**src/rtl/debug_step_ctrl_pkg.sv**
```systemverilog
// rtl/debug_step_ctrl_pkg.sv - states, default phase lengths and host endpoint map for debug_step_ctrl
package debug_step_ctrl_pkg;

    typedef enum logic [1:0] {
        ST_IDLE  = 2'd0,
        ST_HI    = 2'd1,
        ST_LO    = 2'd2,
        ST_CHECK = 2'd3
    } step_state_e;

    localparam int DEF_STEP_HI_CYCLES = 4;
    localparam int DEF_STEP_LO_CYCLES = 4;

    // Host wire-out endpoints for progress readback
    localparam logic [7:0] EP_STEPS_DONE_LO = 8'h24;
    localparam logic [7:0] EP_STEPS_DONE_HI = 8'h25;
    localparam logic [7:0] EP_STATUS        = 8'h26;

    function automatic int timer_width(input int hi_cycles, input int lo_cycles);
        int longest;
        longest = (hi_cycles > lo_cycles) ? hi_cycles : lo_cycles;
        return (longest < 2) ? 1 : $clog2(longest);
    endfunction

endpackage

```
**src/rtl/debug_step_ctrl_if.sv**
```systemverilog
// rtl/debug_step_ctrl_if.sv - host request / debug unit signal bundle for debug_step_ctrl
interface debug_step_ctrl_if #(
    parameter int CNT_W = 16
);
    logic             debug_enable;
    logic             step_req;
    logic             run_req;
    logic             halt_req;
    logic [CNT_W-1:0] step_count;
    logic [7:0]       break_addr;
    logic             break_en;
    logic [7:0]       clock_counter;
    logic             single_step;
    logic             busy;
    logic             done;
    logic             break_hit;
    logic [CNT_W-1:0] steps_done;

    modport master (
        output debug_enable, step_req, run_req, halt_req, step_count,
               break_addr, break_en, clock_counter,
        input  single_step, busy, done, break_hit, steps_done
    );

    modport slave (
        input  debug_enable, step_req, run_req, halt_req, step_count,
               break_addr, break_en, clock_counter,
        output single_step, busy, done, break_hit, steps_done
    );

endinterface

```
**src/rtl/debug_step_timer.sv**
```systemverilog
// rtl/debug_step_timer.sv - loadable down-counter; expired_o marks the last cycle of a HI/LO phase
module debug_step_timer #(
    parameter int W = 2
) (
    input  logic         clk,
    input  logic         rst_n,
    input  logic         load_i,
    input  logic [W-1:0] load_val_i,
    output logic         expired_o
);

    logic [W-1:0] cnt_q;

    always_ff @(posedge clk or negedge rst_n) begin
        if (!rst_n) begin
            cnt_q <= '0;
        end else if (load_i) begin
            cnt_q <= load_val_i;
        end else if (cnt_q != '0) begin
            cnt_q <= cnt_q - W'(1);
        end
    end

    assign expired_o = (cnt_q == '0);

endmodule

```
**src/rtl/debug_step_ctrl.sv**
```systemverilog
// rtl/debug_step_ctrl.sv - host single-step sequencer for the debug clock gate
// Breakpoint compare and break_hit exist only when DEBUG_STEP_BREAK_EN is defined.
module debug_step_ctrl
    import debug_step_ctrl_pkg::*;
#(
    parameter int CNT_W          = 16,
    parameter int STEP_HI_CYCLES = DEF_STEP_HI_CYCLES,
    parameter int STEP_LO_CYCLES = DEF_STEP_LO_CYCLES
) (
    input  logic             sys_clk_ext,
    input  logic             reset_n,
    debug_step_ctrl_if.slave dbg
);

    localparam int TMR_W = timer_width(STEP_HI_CYCLES, STEP_LO_CYCLES);

    // LO must outlast the debug unit's 2-cycle gated-edge latency plus re-arm
    if (STEP_HI_CYCLES < 1) begin : g_hi_chk
        $error("STEP_HI_CYCLES must be at least 1");
    end
    if (STEP_LO_CYCLES < 3) begin : g_lo_chk
        $error("STEP_LO_CYCLES must be at least 3");
    end

    step_state_e      state_q, state_d;
    logic [CNT_W-1:0] steps_q, steps_d;
    logic [CNT_W-1:0] count_q, count_d;
    logic             run_q, run_d;
    logic             brk_en_q, brk_en_d;
    logic             halt_q, halt_d;
    logic             done_q, done_d;
    logic             hit_q, hit_d;
    logic             tmr_load;
    logic [TMR_W-1:0] tmr_val;
    logic             tmr_exp;
    logic             brk_match;
    logic             enter_hi;
    logic             end_seq;

    debug_step_timer #(.W(TMR_W)) u_timer (
        .clk        (sys_clk_ext),
        .rst_n      (reset_n),
        .load_i     (tmr_load),
        .load_val_i (tmr_val),
        .expired_o  (tmr_exp)
    );

`ifdef DEBUG_STEP_BREAK_EN
    assign brk_match = brk_en_q && (dbg.clock_counter == dbg.break_addr);
`else
    logic unused_break;
    assign brk_match    = 1'b0;
    assign unused_break = ^{dbg.break_addr, dbg.clock_counter, brk_en_q};
`endif

    always_ff @(posedge sys_clk_ext or negedge reset_n) begin
        if (!reset_n) begin
            state_q  <= ST_IDLE;
            steps_q  <= '0;
            count_q  <= '0;
            run_q    <= 1'b0;
            brk_en_q <= 1'b0;
            halt_q   <= 1'b0;
            done_q   <= 1'b0;
            hit_q    <= 1'b0;
        end else begin
            state_q  <= state_d;
            steps_q  <= steps_d;
            count_q  <= count_d;
            run_q    <= run_d;
            brk_en_q <= brk_en_d;
            halt_q   <= halt_d;
            done_q   <= done_d;
            hit_q    <= hit_d;
        end
    end

    always_comb begin
        state_d  = state_q;
        steps_d  = steps_q;
        count_d  = count_q;
        run_d    = run_q;
        brk_en_d = brk_en_q;
        halt_d   = halt_q;
        done_d   = 1'b0;
        hit_d    = hit_q;
        tmr_load = 1'b0;
        tmr_val  = '0;
        enter_hi = 1'b0;
        end_seq  = 1'b0;

        unique case (state_q)
            ST_IDLE: begin
                if (dbg.debug_enable && !dbg.halt_req) begin
                    if (dbg.step_req) begin
                        steps_d = '0;
                        if (dbg.step_count == '0) begin
                            done_d = 1'b1;
                        end else begin
                            hit_d    = 1'b0;
                            count_d  = dbg.step_count;
                            run_d    = 1'b0;
                            brk_en_d = dbg.break_en;
                            enter_hi = 1'b1;
                        end
                    end else if (dbg.run_req) begin
                        steps_d  = '0;
                        hit_d    = 1'b0;
                        run_d    = 1'b1;
                        brk_en_d = dbg.break_en;
                        enter_hi = 1'b1;
                    end
                end
            end
            ST_HI: begin
                if (dbg.halt_req) halt_d = 1'b1;
                if (tmr_exp) begin
                    state_d  = ST_LO;
                    tmr_load = 1'b1;
                    tmr_val  = TMR_W'(STEP_LO_CYCLES - 1);
                end
            end
            ST_LO: begin
                if (dbg.halt_req) halt_d = 1'b1;
                if (tmr_exp) state_d = ST_CHECK;
            end
            ST_CHECK: begin
                if (brk_match) begin
                    hit_d   = 1'b1;
                    end_seq = 1'b1;
                end else if (halt_q || dbg.halt_req) begin
                    end_seq = 1'b1;
                end else if (!run_q && (steps_q == count_q)) begin
                    end_seq = 1'b1;
                end else begin
                    enter_hi = 1'b1;
                end
            end
            default: state_d = ST_IDLE;
        endcase

        if (enter_hi) begin
            state_d  = ST_HI;
            tmr_load = 1'b1;
            tmr_val  = TMR_W'(STEP_HI_CYCLES - 1);
            if (steps_d != '1) steps_d = steps_d + CNT_W'(1);
        end

        if (end_seq) begin
            state_d = ST_IDLE;
            done_d  = 1'b1;
            halt_d  = 1'b0;
        end

        // Losing debug_enable mid-sequence drops the step level at once
        if ((state_q != ST_IDLE) && !dbg.debug_enable) begin
            state_d  = ST_IDLE;
            done_d   = 1'b1;
            halt_d   = 1'b0;
            steps_d  = steps_q;
            hit_d    = hit_q;
            tmr_load = 1'b0;
        end
    end

    assign dbg.single_step = (state_q == ST_HI);
    assign dbg.busy        = (state_q != ST_IDLE);
    assign dbg.done        = done_q;
    assign dbg.break_hit   = hit_q;
    assign dbg.steps_done  = steps_q;

endmodule

```
**src/flat_wrapper.sv**
```systemverilog
// flat-port wrapper written by rule: the top's interface ports become plain ports
module debug_step_ctrl_flat import debug_step_ctrl_pkg::*;
#(
    parameter int CNT_W          = 16,
    parameter int STEP_HI_CYCLES = DEF_STEP_HI_CYCLES,
    parameter int STEP_LO_CYCLES = DEF_STEP_LO_CYCLES
)
  (sys_clk_ext, reset_n, dbg_debug_enable, dbg_step_req, dbg_run_req, dbg_halt_req, dbg_step_count, dbg_break_addr, dbg_break_en, dbg_clock_counter, dbg_single_step, dbg_busy, dbg_done, dbg_break_hit, dbg_steps_done);
  debug_step_ctrl_if #(.CNT_W(CNT_W)) dbg_i ();
  input  logic sys_clk_ext;
  input  logic reset_n;
  input wire logic [$bits(dbg_i.debug_enable)-1:0] dbg_debug_enable;
  input wire logic [$bits(dbg_i.step_req)-1:0] dbg_step_req;
  input wire logic [$bits(dbg_i.run_req)-1:0] dbg_run_req;
  input wire logic [$bits(dbg_i.halt_req)-1:0] dbg_halt_req;
  input wire logic [$bits(dbg_i.step_count)-1:0] dbg_step_count;
  input wire logic [$bits(dbg_i.break_addr)-1:0] dbg_break_addr;
  input wire logic [$bits(dbg_i.break_en)-1:0] dbg_break_en;
  input wire logic [$bits(dbg_i.clock_counter)-1:0] dbg_clock_counter;
  output wire logic [$bits(dbg_i.single_step)-1:0] dbg_single_step;
  output wire logic [$bits(dbg_i.busy)-1:0] dbg_busy;
  output wire logic [$bits(dbg_i.done)-1:0] dbg_done;
  output wire logic [$bits(dbg_i.break_hit)-1:0] dbg_break_hit;
  output wire logic [$bits(dbg_i.steps_done)-1:0] dbg_steps_done;
  assign dbg_i.debug_enable = dbg_debug_enable;
  assign dbg_i.step_req = dbg_step_req;
  assign dbg_i.run_req = dbg_run_req;
  assign dbg_i.halt_req = dbg_halt_req;
  assign dbg_i.step_count = dbg_step_count;
  assign dbg_i.break_addr = dbg_break_addr;
  assign dbg_i.break_en = dbg_break_en;
  assign dbg_i.clock_counter = dbg_clock_counter;
  assign dbg_single_step = dbg_i.single_step;
  assign dbg_busy = dbg_i.busy;
  assign dbg_done = dbg_i.done;
  assign dbg_break_hit = dbg_i.break_hit;
  assign dbg_steps_done = dbg_i.steps_done;
  debug_step_ctrl #(.CNT_W(CNT_W), .STEP_HI_CYCLES(STEP_HI_CYCLES), .STEP_LO_CYCLES(STEP_LO_CYCLES)) u_core (.sys_clk_ext(sys_clk_ext), .reset_n(reset_n), .dbg(dbg_i));
endmodule
```
**config.mk**
```make
export PLATFORM = ihp-sg13g2
export DESIGN_NAME = debug_step_ctrl_flat
export DESIGN_NICKNAME = d
export VERILOG_FILES = /design/src/rtl/debug_step_ctrl_pkg.sv /design/src/rtl/debug_step_ctrl_if.sv /design/src/rtl/debug_step_timer.sv /design/src/rtl/debug_step_ctrl.sv /design/src/flat_wrapper.sv
export SDC_FILE = /design/constraint.sdc
export NUM_CORES = 1
export LEC_CHECK = 0
export BUFFER_PORTS_ARGS = -buffer_cell sg13g2_buf_2
export CORE_ASPECT_RATIO = 0.75
export CORE_UTILIZATION = 49
export CTS_CLUSTER_DIAMETER = 120
export DETAILED_ROUTE_END_ITERATION = 7
export PLACE_DENSITY = 0.88
export SLEW_MARGIN = 20
export SYNTH_ARGS = -nofsm -noshare
export SYNTH_HDL_FRONTEND = slang
export SYNTH_SLANG_ARGS = --single-unit
```
**constraint.sdc**
```tcl
create_clock -name sys_clk_ext -period 1.3 [get_ports sys_clk_ext]
set_input_delay 0.065 -clock sys_clk_ext [delete_from_list [all_inputs] [get_ports sys_clk_ext]]
set_output_delay 0.065 -clock sys_clk_ext [all_outputs]
set_load 0.01 [all_outputs]
```
==> results.tsv, run 1 <==
stage	metric	value	unit
clock_network	insertion_delay	0.23	ns
logic_synthesis	yosys-top-cells-count	dfrbpq_1 (39), o21ai_1 (28), mux2_1 (16), xor2_1 (16), a21oi_1 (14)	
global_routing	antenna_found_initial	0	
setup_path	flop2flop_setup_slack	-0.07	ns
logic_synthesis	post_synth_instance_area	0.00408	mm²
floorplanning	chipHeight	114	µm
sta	final_slew_violations	0	
floorplanning	fp.dieW	140	µm
place	place.port_buffers	40	
sta	hold_violations	0	
hold_path	path_class_of_the_lowest_slack_min_delay_path	primary input to register	
clock_network	cts.reportedPaths.clkPinSlew	0.04	ns
clock_network	htree_levels	3	
setup_path	critPathLaunchType	register	
setup_path	crit_reg_reg_startpoint	u_core.dbg.steps_done[8]	
sta	rsz0062_at_grt	true	
floorplanning	initial_core_util	0.514	
sta	final.setup.worst_slack	-0.0693	ns
detailed_routing	wirelength	9600	µm
global_routing	maximum_number_of_pins_on_one_net_before_global_route_repair	9	
sta	period_needed	1.37	ns
logic_synthesis	synthDistinctLibCells	31	
status	run_status	complete, but fails checks	
hold_path	whs_endpoint	u_core.run_q	
cells_and_area	areaGrowthSynthToFinish	26.9	%
setup_path	arrival	1.48	ns
cells_and_area	nets	395	
floorplanning	total_number_of_tap_cells	0	
setup_path	worst-r2r-cell-count	9	
detailed_routing	remaining_drc_errors	0	
clock_network	cts_buffer_depth	2	
floorplanning	placementRows	20	
global_routing	via_count_of_the_first_global_routing_pass	2246	
detailed_routing	post_drt_wl_per_cell	27.0	µm
cells_and_area	layout-drive-gt1-share	0.239	
cells_and_area	multi_input_comb_area	0.00207	mm²
setup_path	worst-path-max-fanout	4	
global_routing	gr-usage-all-layers	0.0813	
detailed_routing	drt_iter0_drc	217	
logic_synthesis	library_cell_with_the_highest_instance_count_after_synthesis	dfrbpq_1	
power	power.leakage	201	nW
logic_synthesis	synthFlopType	dfrbpq_1	
logic_synthesis	ys.warnings.count	1	
place	post-dp-hpwl	7120	µm
logic_synthesis	synth-seq-cells	39	
setup_path	cp-end-kind	register	
cells_and_area	diodes	0	
logic_synthesis	synthDominantAreaCellType	dfrbpq_1	
clock_network	tritoncts	built	
hold_path	hold_path.startpoint	dbg_step_req	
global_routing	global_route_wire_length_before_repair	14400	µm
sta	timing_worst_slew_pin_value	0.249	ns
hold_path	timing.hold.worst_path_depth	2	
sta	finalSetupViolCount	15	
global_routing	grt_remaining_overflow	0	
power	power_dens_cells	718	mW/mm²
detailed_routing	avgViaCountPerCell	6.51	
detailed_routing	ant_nets	0	
logic_synthesis	synth_sequential_area_ratio	0.468	
clock_network	cts_inserted_buffers	9	
sta	max_fanout_violation_count	0	
cells_and_area	num-fill-cells	417	
setup_path	r2r_path_end	u_core.dbg.steps_done[15]	
clock_network	clk_root_buffer_cell	buf_4	
cells_and_area	fin_util	0.652	
logic_synthesis	synthTopCellsByArea	dfrbpq_1 (47%), mux2_1 (7.1%), o21ai_1 (6.2%)	
logic_synthesis	yosys.area.top_type_share	0.468	
logic_synthesis	postSynthNetCount	281	
detailed_routing	num_vias	2311	
logic_synthesis	synthesis.area_per_instance	16.9	µm²
floorplanning	io-pin-count	59	
cells_and_area	sequential_cell_area	0.00193	mm²
floorplanning	fp.coreArea	0.00795	mm²
cells_and_area	post_route_non_filler_standard_cell_count	355	
setup_path	crit_required	1.41	ns
floorplanning	die_area	0.0160	mm²
clock_network	cts_sinks	39	
run	cap_viol_max_count	0	
status	violations	negative setup slack	
detailed_routing	pre_repair_dr_iteration_count	5	
sta	clock-skew-final	0.00474	ns
logic_synthesis	netlist_instances	242	
place	gp_routability_congestion	0.496	
setup_path	path_class	register to register	
sta	fmax	730	MHz
power	ir_worst_vdd	7.39	mV
sta	final_critical_path_share_of_the_clock_period	1.05	
sta	slew_hr	0.901	
place	place_inst	331	
-- power by group --
group / internal, W / total [W] / switching [W]
logic: 0.000454 / 0.000910 / 0.000456
clock network: 0.000256 / 0.000531 / 0.000275
registers: 0.00211 / 0.00228 / 0.000169
total: 0.00282 / 0.00372 / 0.000900
-- flip-flops by register name, indices dropped and copies added, names as in the netlist --
| signal | count |
|---|---|
| u_core.count_q | 16 |
| u_core.dbg.steps_done | 16 |
| u_core.state_q | 2 |
| u_core.u_timer.cnt_q | 2 |
| u_core.dbg.done | 1 |
| u_core.halt_q | 1 |
| u_core.run_q | 1 |
-- per-stage QoR --
step	setup TNS [ns]	hold WS (ns)	area, µm²	power [W]	worst slack [ns]
final	-0.527	0.0228	5180	0.00372	-0.0693
after global routing	-1.79	0.00717	5180	0.00390	-0.160
after CTS	0	0.00697	5010	0.00369	0.0106
after detailed placement	-0.399	0.251	4820	0.00315	-0.0513
after global placement	0	0.238	4820	0.00311	0.0114
after floorplan	0	0.146	4080	0.00284	0.0206
-- placed cells by master (no fill, tap or decap), drive strengths merged --
master	instances
and2	9
a21o	4
nand3	13
and3	4
or2	2
xor2	16
or4	4
or3	3
nand2b	5
nor2b	4
tielo	1
xnor2	1
dlygate4sd3	1
a221oi	2
nor2	11
a21oi	14
o21ai	28
nand4	10
nand2	11
dfrbpq	39
nor3	8
buf	120
mux2	16
and4	5
inv	14
a22oi	3
nor4	7
-- cells by family (layout without fill, tap and decap cells) --
group | after synthesis | after routing | share of synthesized area
compound gates | 51 | 51 | 0.121
xor+xnor | 17 | 17 | 0.0604
buf+inv | 22 | 135 | 0.0382
flops | 39 | 39 | 0.468
mux | 16 | 16 | 0.0711
other cells | 1 | 1 | 0.00178
simple gates | 96 | 96 | 0.240
-- worst max-delay path, stage by stage (launching register included) --
cell	delay [ns]
dfrbpq_2	0.20
xor2_1	0.12
nor4_2	0.20
buf_1	0.11
and4_1	0.17
buf_1	0.11
a21oi_2	0.11
buf_2	0.11
nand3_1	0.05
o21ai_1	0.06
-- final cells by class --
type,count,area share
timing repair buffer,112,0.188
clock buffer,9,0.0252
tie,1,0.00140
inverter,13,0.0137
clock inverter,1,0.00105
multi-input combinational,180,0.400
sequential,39,0.371
-- repair_timing --
action | in CTS | in global routing
pin swaps | 7 | 28
hold buffers | 0 | 1
setup buffers | 3 | 10
setup endpoints to repair | 16 | 33
endpoints found under the hold margin | 0 | 1
resized for setup | 7 | 18
-- how the worst max path moves through the flow --
| stage | startpoint | endpoint | slack [ns] |
|---|---|---|---|
| after floorplan | u_core.dbg.steps_done[0] | u_core.dbg.steps_done[7] | 0.02 |
| after global placement | u_core.dbg.steps_done[12] | u_core.dbg.steps_done[5] | 0.01 |
| after detailed placement | u_core.dbg.steps_done[1] | u_core.dbg.steps_done[5] | -0.05 |
| after CTS | u_core.dbg.steps_done[2] | u_core.dbg.steps_done[9] | 0.01 |
| after global routing | u_core.dbg.steps_done[2] | u_core.dbg.steps_done[9] | -0.16 |
| final | u_core.dbg.steps_done[8] | u_core.dbg.steps_done[15] | -0.07 |
-- routing by layer --
| layer | global-route usage | up-vias | routed length, µm |
|---|---|---|---|
| Metal2 | 0.199 | 1042 | 4640 |
| Metal3 | 0.133 | 139 | 4280 |
| Metal4 | 0.00242 | 4 | 666 |
| Metal5 | 0 | - | 10 |
| Metal1 | - | 1126 | - |
(Power assumes the default switching activity.)
==> run 2, diff against run 1 <==
- CORE_ASPECT_RATIO: 0.75 -> 1.5
==> run 2 against run 1 <==
  * The flow still finishes with violations (negative setup slack)
  * Clock power about the same
  * Sequential cell count unchanged
  * Sequential power about the same
  * Highest routed layer unchanged
  * Critical path type unchanged
  * Setup slack better by 0.061 ns
==> results.tsv, run 2 (synthesized netlist as in run 1, its figures left out) <==
stage	metric	value	unit	change
setup_path	worst-path-max-fanout	5		+1
clock_network	tritoncts	built		
global_routing	grt_use_metal2	0.252		+0.0525
hold_path	timing.hold.worst_path_depth	3		+1
cells_and_area	final_common_cell	buf_2		
setup_path	arrival	1.42	ns	-0.06 ns
clock_network	htree_levels	3		unchanged
detailed_routing	route.metal3.wl	3170	µm	-26%
run	cap_viol_max_count	0		unchanged
detailed_routing	drt_iter0_drc	268		+24%
sta	final_slew_violations	0		unchanged
sta	fmax	764	MHz	+4.6%
global_routing	grt_remaining_overflow	0		unchanged
power	ir_worst_vdd	4.31	mV	-42%
global_routing	via_count_of_the_first_global_routing_pass	2081		-7.3%
setup_path	path_class	register to register		
sta	final_critical_path_share_of_the_clock_period	1.01		-0.0467
setup_path	crit_required	1.41	ns	about the same
status	violations	negative setup slack		
clock_network	cts_sinks	39		unchanged
detailed_routing	drt-metal2-wl	5270	µm	+14%
global_routing	groute.layer.metal3.usage	0.0930		-0.0400
global_routing	maximum_number_of_pins_on_one_net_before_global_route_repair	9		unchanged
global_routing	global_route.usage.metal4	0.00664		+0.00423
cells_and_area	diodes	0		unchanged
floorplanning	fp.coreArea	0.00810	mm²	+2.0%
floorplanning	initial_core_util	0.504		-0.00990
status	run_status	complete, but fails checks		
clock_network	cts_buffer_depth	2		unchanged
place	gp_routability_congestion	0.497		+0.32%
floorplanning	chipHeight	147	µm	+29%
detailed_routing	num_vias	2304		-0.30%
cells_and_area	nets	380		-3.8%
hold_path	path_class_of_the_lowest_slack_min_delay_path	primary input to register		
floorplanning	total_number_of_tap_cells	0		unchanged
place	place_inst	321		-3.0%
place	post-dp-hpwl	7280	µm	+2.3%
sta	max_fanout_violation_count	0		unchanged
detailed_routing	ant_nets	0		unchanged
sta	period_needed	1.31	ns	-0.0606 ns
sta	whs	0.0316	ns	+0.00879 ns
sta	timing_worst_slew_pin_value	0.297	ns	+0.0481 ns
detailed_routing	avgViaCountPerCell	6.78		+4.1%
clock_network	cts.reportedPaths.clkPinSlew	0.05	ns	about the same
cells_and_area	post_route_non_filler_standard_cell_count	340		-4.2%
setup_path	critPathLaunchType	register		
setup_path	cp-end-kind	register		
sta	hold_violations	0		unchanged
global_routing	global_route_wire_length_before_repair	14100	µm	-2.3%
sta	slew_hr	0.882		-0.0192
cells_and_area	multi_input_comb_area	0.00206	mm²	-0.70%
global_routing	global_route.peak_usage_layer	Metal2		
sta	clock-skew-final	0.00714	ns	+0.00240 ns
cells_and_area	num-fill-cells	406		-2.6%
detailed_routing	wirelength	9550	µm	-0.52%
setup_path	worst-r2r-cell-count	8		-1
sta	finalSetupViolCount	2		-13
detailed_routing	post_drt_wl_per_cell	28.1	µm	+3.9%
floorplanning	fp.dieW	110	µm	-22%
sta	rsz0062_at_grt	true		
cells_and_area	areaGrowthSynthToFinish	24.3	%	
floorplanning	die_area	0.0161	mm²	+0.41%
detailed_routing	dr_wl_metal4	1080	µm	+61%
sta	final.setup.worst_slack	-0.00861	ns	+0.0606 ns
detailed_routing	remaining_drc_errors	0		unchanged
power	power.leakage	222	nW	+10%
clock_network	clk_root_buffer_cell	buf_4		
cells_and_area	sequential_cell_area	0.00193	mm²	unchanged
cells_and_area	layout-drive-gt1-share	0.268		+0.0282
power	power_dens_cells	735	mW/mm²	+2.4%
floorplanning	io-pin-count	59		unchanged
detailed_routing	pre_repair_dr_iteration_count	5		unchanged
global_routing	gr-usage-all-layers	0.0818		+0.000521
floorplanning	placementRows	29		+45%
cells_and_area	layout.cells.most_common_list	buf_2 (53), buf_1 (36), dfrbpq_1 (31)		
global_routing	antenna_found_initial	0		unchanged
clock_network	insertion_delay	0.23	ns	about the same
clock_network	cts_inserted_buffers	9		unchanged
place	place.port_buffers	40		unchanged
run 2: per-layer routing:
layer   vias to the layer above  share of wire
Metal3                      155           0.33
Metal1                     1106              -
Metal4                        4           0.11
Metal5                        -         0.0027
Metal2                     1039           0.55
run 2: area by class of cell:
class / count / area share
flip-flops and latches: 39 / 0.379
inverters: 13 / 0.0139
repair buffers: 97 / 0.173
clock buffers: 9 / 0.0257
tie cells: 1 / 0.00143
multi-input cells: 180 / 0.405
clock inverters: 1 / 0.00107
run 2: worst max-delay path, cell delays in order (launching register included):
cell and delay (ns):
dfrbpq_2 0.20, xor2_1 0.11, nor4_2 0.21, and4_2 0.25
a21oi_2 0.09, buf_8 0.10, buf_8 0.07, and3_1 0.09
nor3_2 0.07
run 2: what timing repair did:
item	4_1_cts	5_1_grt
hold buffers	0	2
pin swaps	2	13
setup buffers	0	7
gates resized for setup	3	26
setup endpoints to repair	9	32
hold endpoints to repair	0	2
run 2: worst paths after layout:
| check | start | end | slack, ns |
|---|---|---|---|
| max | u_core.dbg.steps_done[8] | u_core.dbg.steps_done[1] | -0.009 |
| min | dbg_halt_req | u_core.halt_q | 0.03 |
| max reg2reg | u_core.dbg.steps_done[8] | u_core.dbg.steps_done[1] | -0.009 |
| min reg2reg | u_core.halt_q | u_core.halt_q | 0.30 |
| max in group asynchronous | reset_n | u_core.count_q[3] | 0.86 |
| min in group asynchronous | reset_n | u_core.dbg.steps_done[13] | 0.07 |
run 2: where the power goes:
part	switching [W]	internal (W)
combinational	0.000450	0.000448
sequential	0.000186	0.00212
clock	0.000273	0.000256
run 2: through the flow:
| step | power [W] | utilization | setup WS (ns) | cell area, µm² | TNS [ns] |
|---|---|---|---|---|---|
| detailed placement | 0.00317 | 0.586 | -0.0214 | 4740 | -0.0327 |
| CTS | 0.00369 | 0.603 | -0.00800 | 4890 | -0.00800 |
| global placement | 0.00311 | 0.586 | 0.00337 | 4740 | 0 |
| floorplan | 0.00284 | - | 0.0206 | 4080 | 0 |
| finish | 0.00373 | 0.627 | -0.00861 | 5080 | -0.0155 |
| global route | 0.00390 | 0.627 | -0.0568 | 5080 | -0.509 |
==> run 3, diff against run 2 <==
- CORE_UTILIZATION: 49 -> 45
- PLACE_DENSITY: 0.88 -> 0.83
==> run 3 against run 2 <==
  * The run still ends with negative setup slack unresolved
  * Die area is 6.4% higher
  * First-iteration DRC count is 36% lower
  * Hold slack worse by 0.020 ns
  * Sequential share of layout area is 0.86 points lower
  * Clock power is 1% lower
  * Critical path type unchanged
==> results.tsv, run 3 (synthesized netlist as in run 1, its figures left out) <==
stage	metric	value	unit	change
status	run_status	complete, but fails checks		
status	violations	negative setup slack		
setup_path	crit_reg_reg_startpoint	u_core.dbg.steps_done[1]		
power	swShare	0.235		-0.00785
sta	hold_violations	0		unchanged
clock_network	cts_sinks	39		unchanged
setup_path	timing.critical_path.depth	9		+1
setup_path	worst_path_largest_cell_delay	0.20	ns	-0.05 ns
global_routing	gr-usage-all-layers	0.0744		-0.00745
power	switchingPower	0.000870	W	-4.2%
place	place.port_buffers	40		unchanged
floorplanning	fp.dieW	113	µm	+3.0%
clock_network	cts.reportedPaths.clkPinSlew	0.04	ns	about the same
sta	slew_hr	0.893		+0.0118
detailed_routing	avgViaCountPerCell	6.27		-7.5%
detailed_routing	drt_iter0_drc	172		-36%
cells_and_area	num-fill-cells	476		+17%
floorplanning	total_number_of_tap_cells	0		unchanged
setup_path	crit_path_cell_trace	xor2_1 > nor4_2 > nand4_1 > buf_2 > o21ai_1 > buf_2 > buf_1 > o21ai_1 > nand3_1		
hold_path	path_class_of_the_lowest_slack_min_delay_path	primary input to register		
setup_path	critical_path.top_delay_family	simple AND/OR/NAND/NOR gates		
global_routing	antenna_found_initial	0		unchanged
setup_path	critPathBufInv	3		+1
power	total_power	0.00370	W	-1.0%
sta	rsz0062_at_grt	true		
hold_path	hold_path.startpoint	dbg_step_req		
detailed_routing	wirelength	8960	µm	-6.2%
sta	final_slew_violations	0		unchanged
global_routing	maximum_number_of_pins_on_one_net_before_global_route_repair	9		unchanged
cells_and_area	layout-drive-gt1-share	0.230		-0.0380
setup_path	r2r_path_end	u_core.dbg.steps_done[7]		
detailed_routing	remaining_drc_errors	0		unchanged
global_routing	via_count_of_the_first_global_routing_pass	2144		+3.0%
power	power_frac_comb	0.237		-0.004
setup_path	critPathLaunchType	register		
setup_path	worst-path-max-fanout	5		unchanged
clock_network	htree_levels	3		unchanged
cells_and_area	fin_util	0.591		-0.0354
cells_and_area	final_common_cell	buf_1		
setup_path	path_class	register to register		
power	clockPowerShare	0.142		about the same
cells_and_area	diodes	0		unchanged
clock_network	cts_inserted_buffers	9		unchanged
setup_path	arrival	1.48	ns	+0.06 ns
sta	final.setup.worst_slack	-0.0672	ns	-0.0586 ns
setup_path	flop2flop_setup_slack	-0.07	ns	-0.06 ns
sta	finalSetupViolCount	17		+15
floorplanning	io-pin-count	59		unchanged
power	intPower	0.00283	W	about the same
floorplanning	chipHeight	152	µm	+3.3%
cells_and_area	multi_input_comb_area	0.00205	mm²	-0.35%
setup_path	setup.worst_path.end	u_core.dbg.steps_done[7]		
detailed_routing	ant_nets	0		unchanged
sta	max_fanout_violation_count	0		unchanged
sta	clock-skew-final	0.00593	ns	-0.00121 ns
setup_path	worst-r2r-cell-count	9		+1
floorplanning	fp.coreArea	0.00876	mm²	+8.2%
clock_network	clk_root_buffer_cell	buf_4		
setup_path	timing.critical_path.from	u_core.dbg.steps_done[1]		
place	dpl_worst_slack	-0.0233	ns	-0.00188 ns
cells_and_area	layout.cells.most_common_list	buf_1 (59), buf_2 (49), dfrbpq_1 (34)		
setup_path	crit_required	1.42	ns	about the same
place	gp_routability_congestion	0.462		-7.2%
clock_network	cts_buffer_depth	2		unchanged
power	ir_worst_vdd	5.03	mV	+17%
power	seq_power_share	0.621		+0.003
sta	final_critical_path_share_of_the_clock_period	1.05		+0.0451
detailed_routing	num_vias	2237		-2.9%
cells_and_area	sequential_cell_area	0.00192	mm²	-0.28%
sta	timing_worst_slew_pin_value	0.267	ns	-0.0295 ns
cells_and_area	nets	397		+4.5%
floorplanning	placementRows	30		+3.4%
detailed_routing	pre_repair_dr_iteration_count	4		-1
detailed_routing	post_drt_wl_per_cell	25.1	µm	-11%
power	power_dens_cells	713	mW/mm²	-3.0%
global_routing	grt_remaining_overflow	0		unchanged
clock_network	hold_buffers	0		unchanged
floorplanning	initial_core_util	0.466		-0.0380
setup_path	cp-end-kind	register		
sta	fmax	731	MHz	-4.3%
floorplanning	die_area	0.0171	mm²	+6.4%
setup_path	cp_slowest_cell	dfrbpq_1		
power	power.leakage	255	nW	+15%
cells_and_area	areaGrowthSynthToFinish	26.8	%	
clock_network	insertion_delay	0.23	ns	about the same
sta	period_needed	1.37	ns	+0.0586 ns
place	post-dp-hpwl	7180	µm	-1.4%
global_routing	global_route_wire_length_before_repair	13800	µm	-1.7%
sta	tns	-0.554	ns	-0.538 ns
run	cap_viol_max_count	0		unchanged
clock_network	tritoncts	built		
sta	whs	0.0115	ns	-0.0200 ns
==> run 3: cell types whose count changed in the layout (fill, tap and decap cells not counted), sizes merged <==
cell,previous run,this run
buf,104,123
dlygate4sd3,2,0
==> run 3: what timing repair did <==
item                                    in CTS  in global routing
pin swaps                                    7                 17
gates resized for setup                      4                 18
endpoints found under the setup margin      21                 34
setup buffers                                4                 10
==> run 3: power groups by stage <==
stage	sequential (W)	combinational (W)	clock (W)
6_report	0.00230	0.000876	0.000523
5_1_grt	0.00233	0.000962	0.000591
4_1_cts	0.00230	0.000855	0.000537
3_5_place_dp	0.00231	0.000840	0
3_3_place_gp	0.00230	0.000810	0
2_1_floorplan	0.00227	0.000566	0
==> run 3: area by class of cell <==
class,instances,area share
multi-input cells,180,0.396
flip-flops and latches,39,0.371
repair buffers,114,0.192
clock buffers,9,0.0252
inverters,13,0.0137
tie cells,1,0.00140
clock inverters,1,0.00105
==> run 3: per-stage QoR <==
step           cell area [µm²]  cells
6_report                  5180    357
5_1_grt                   5180    357
4_1_cts                   5000    347
3_5_place_dp              4830    333
3_3_place_gp              4830    333
2_1_floorplan             4080    242
==> run 3: worst min-delay path by stage <==
stage | endpoint | slack (ns) | depth (start not counted)
after floorplan | u_core.run_q | 0.15 | 1
after global placement | u_core.count_q[13] | 0.24 | 3
after detailed placement | u_core.run_q | 0.25 | 2
after CTS | u_core.run_q | 0.0007 | 2
after global routing | u_core.run_q | -0.005 | 2
final | u_core.run_q | 0.01 | 2
==> run 3: per-layer routing <==
| metal | GRT usage | vias up | wire length (µm) |
|---|---|---|---|
| Metal5 | 0 | - | 0 |
| Metal3 | 0.0998 | 82 | 3420 |
| Metal4 | 0.00188 | 0 | 478 |
| Metal2 | 0.207 | 1022 | 5060 |
| Metal1 | - | 1133 | - |
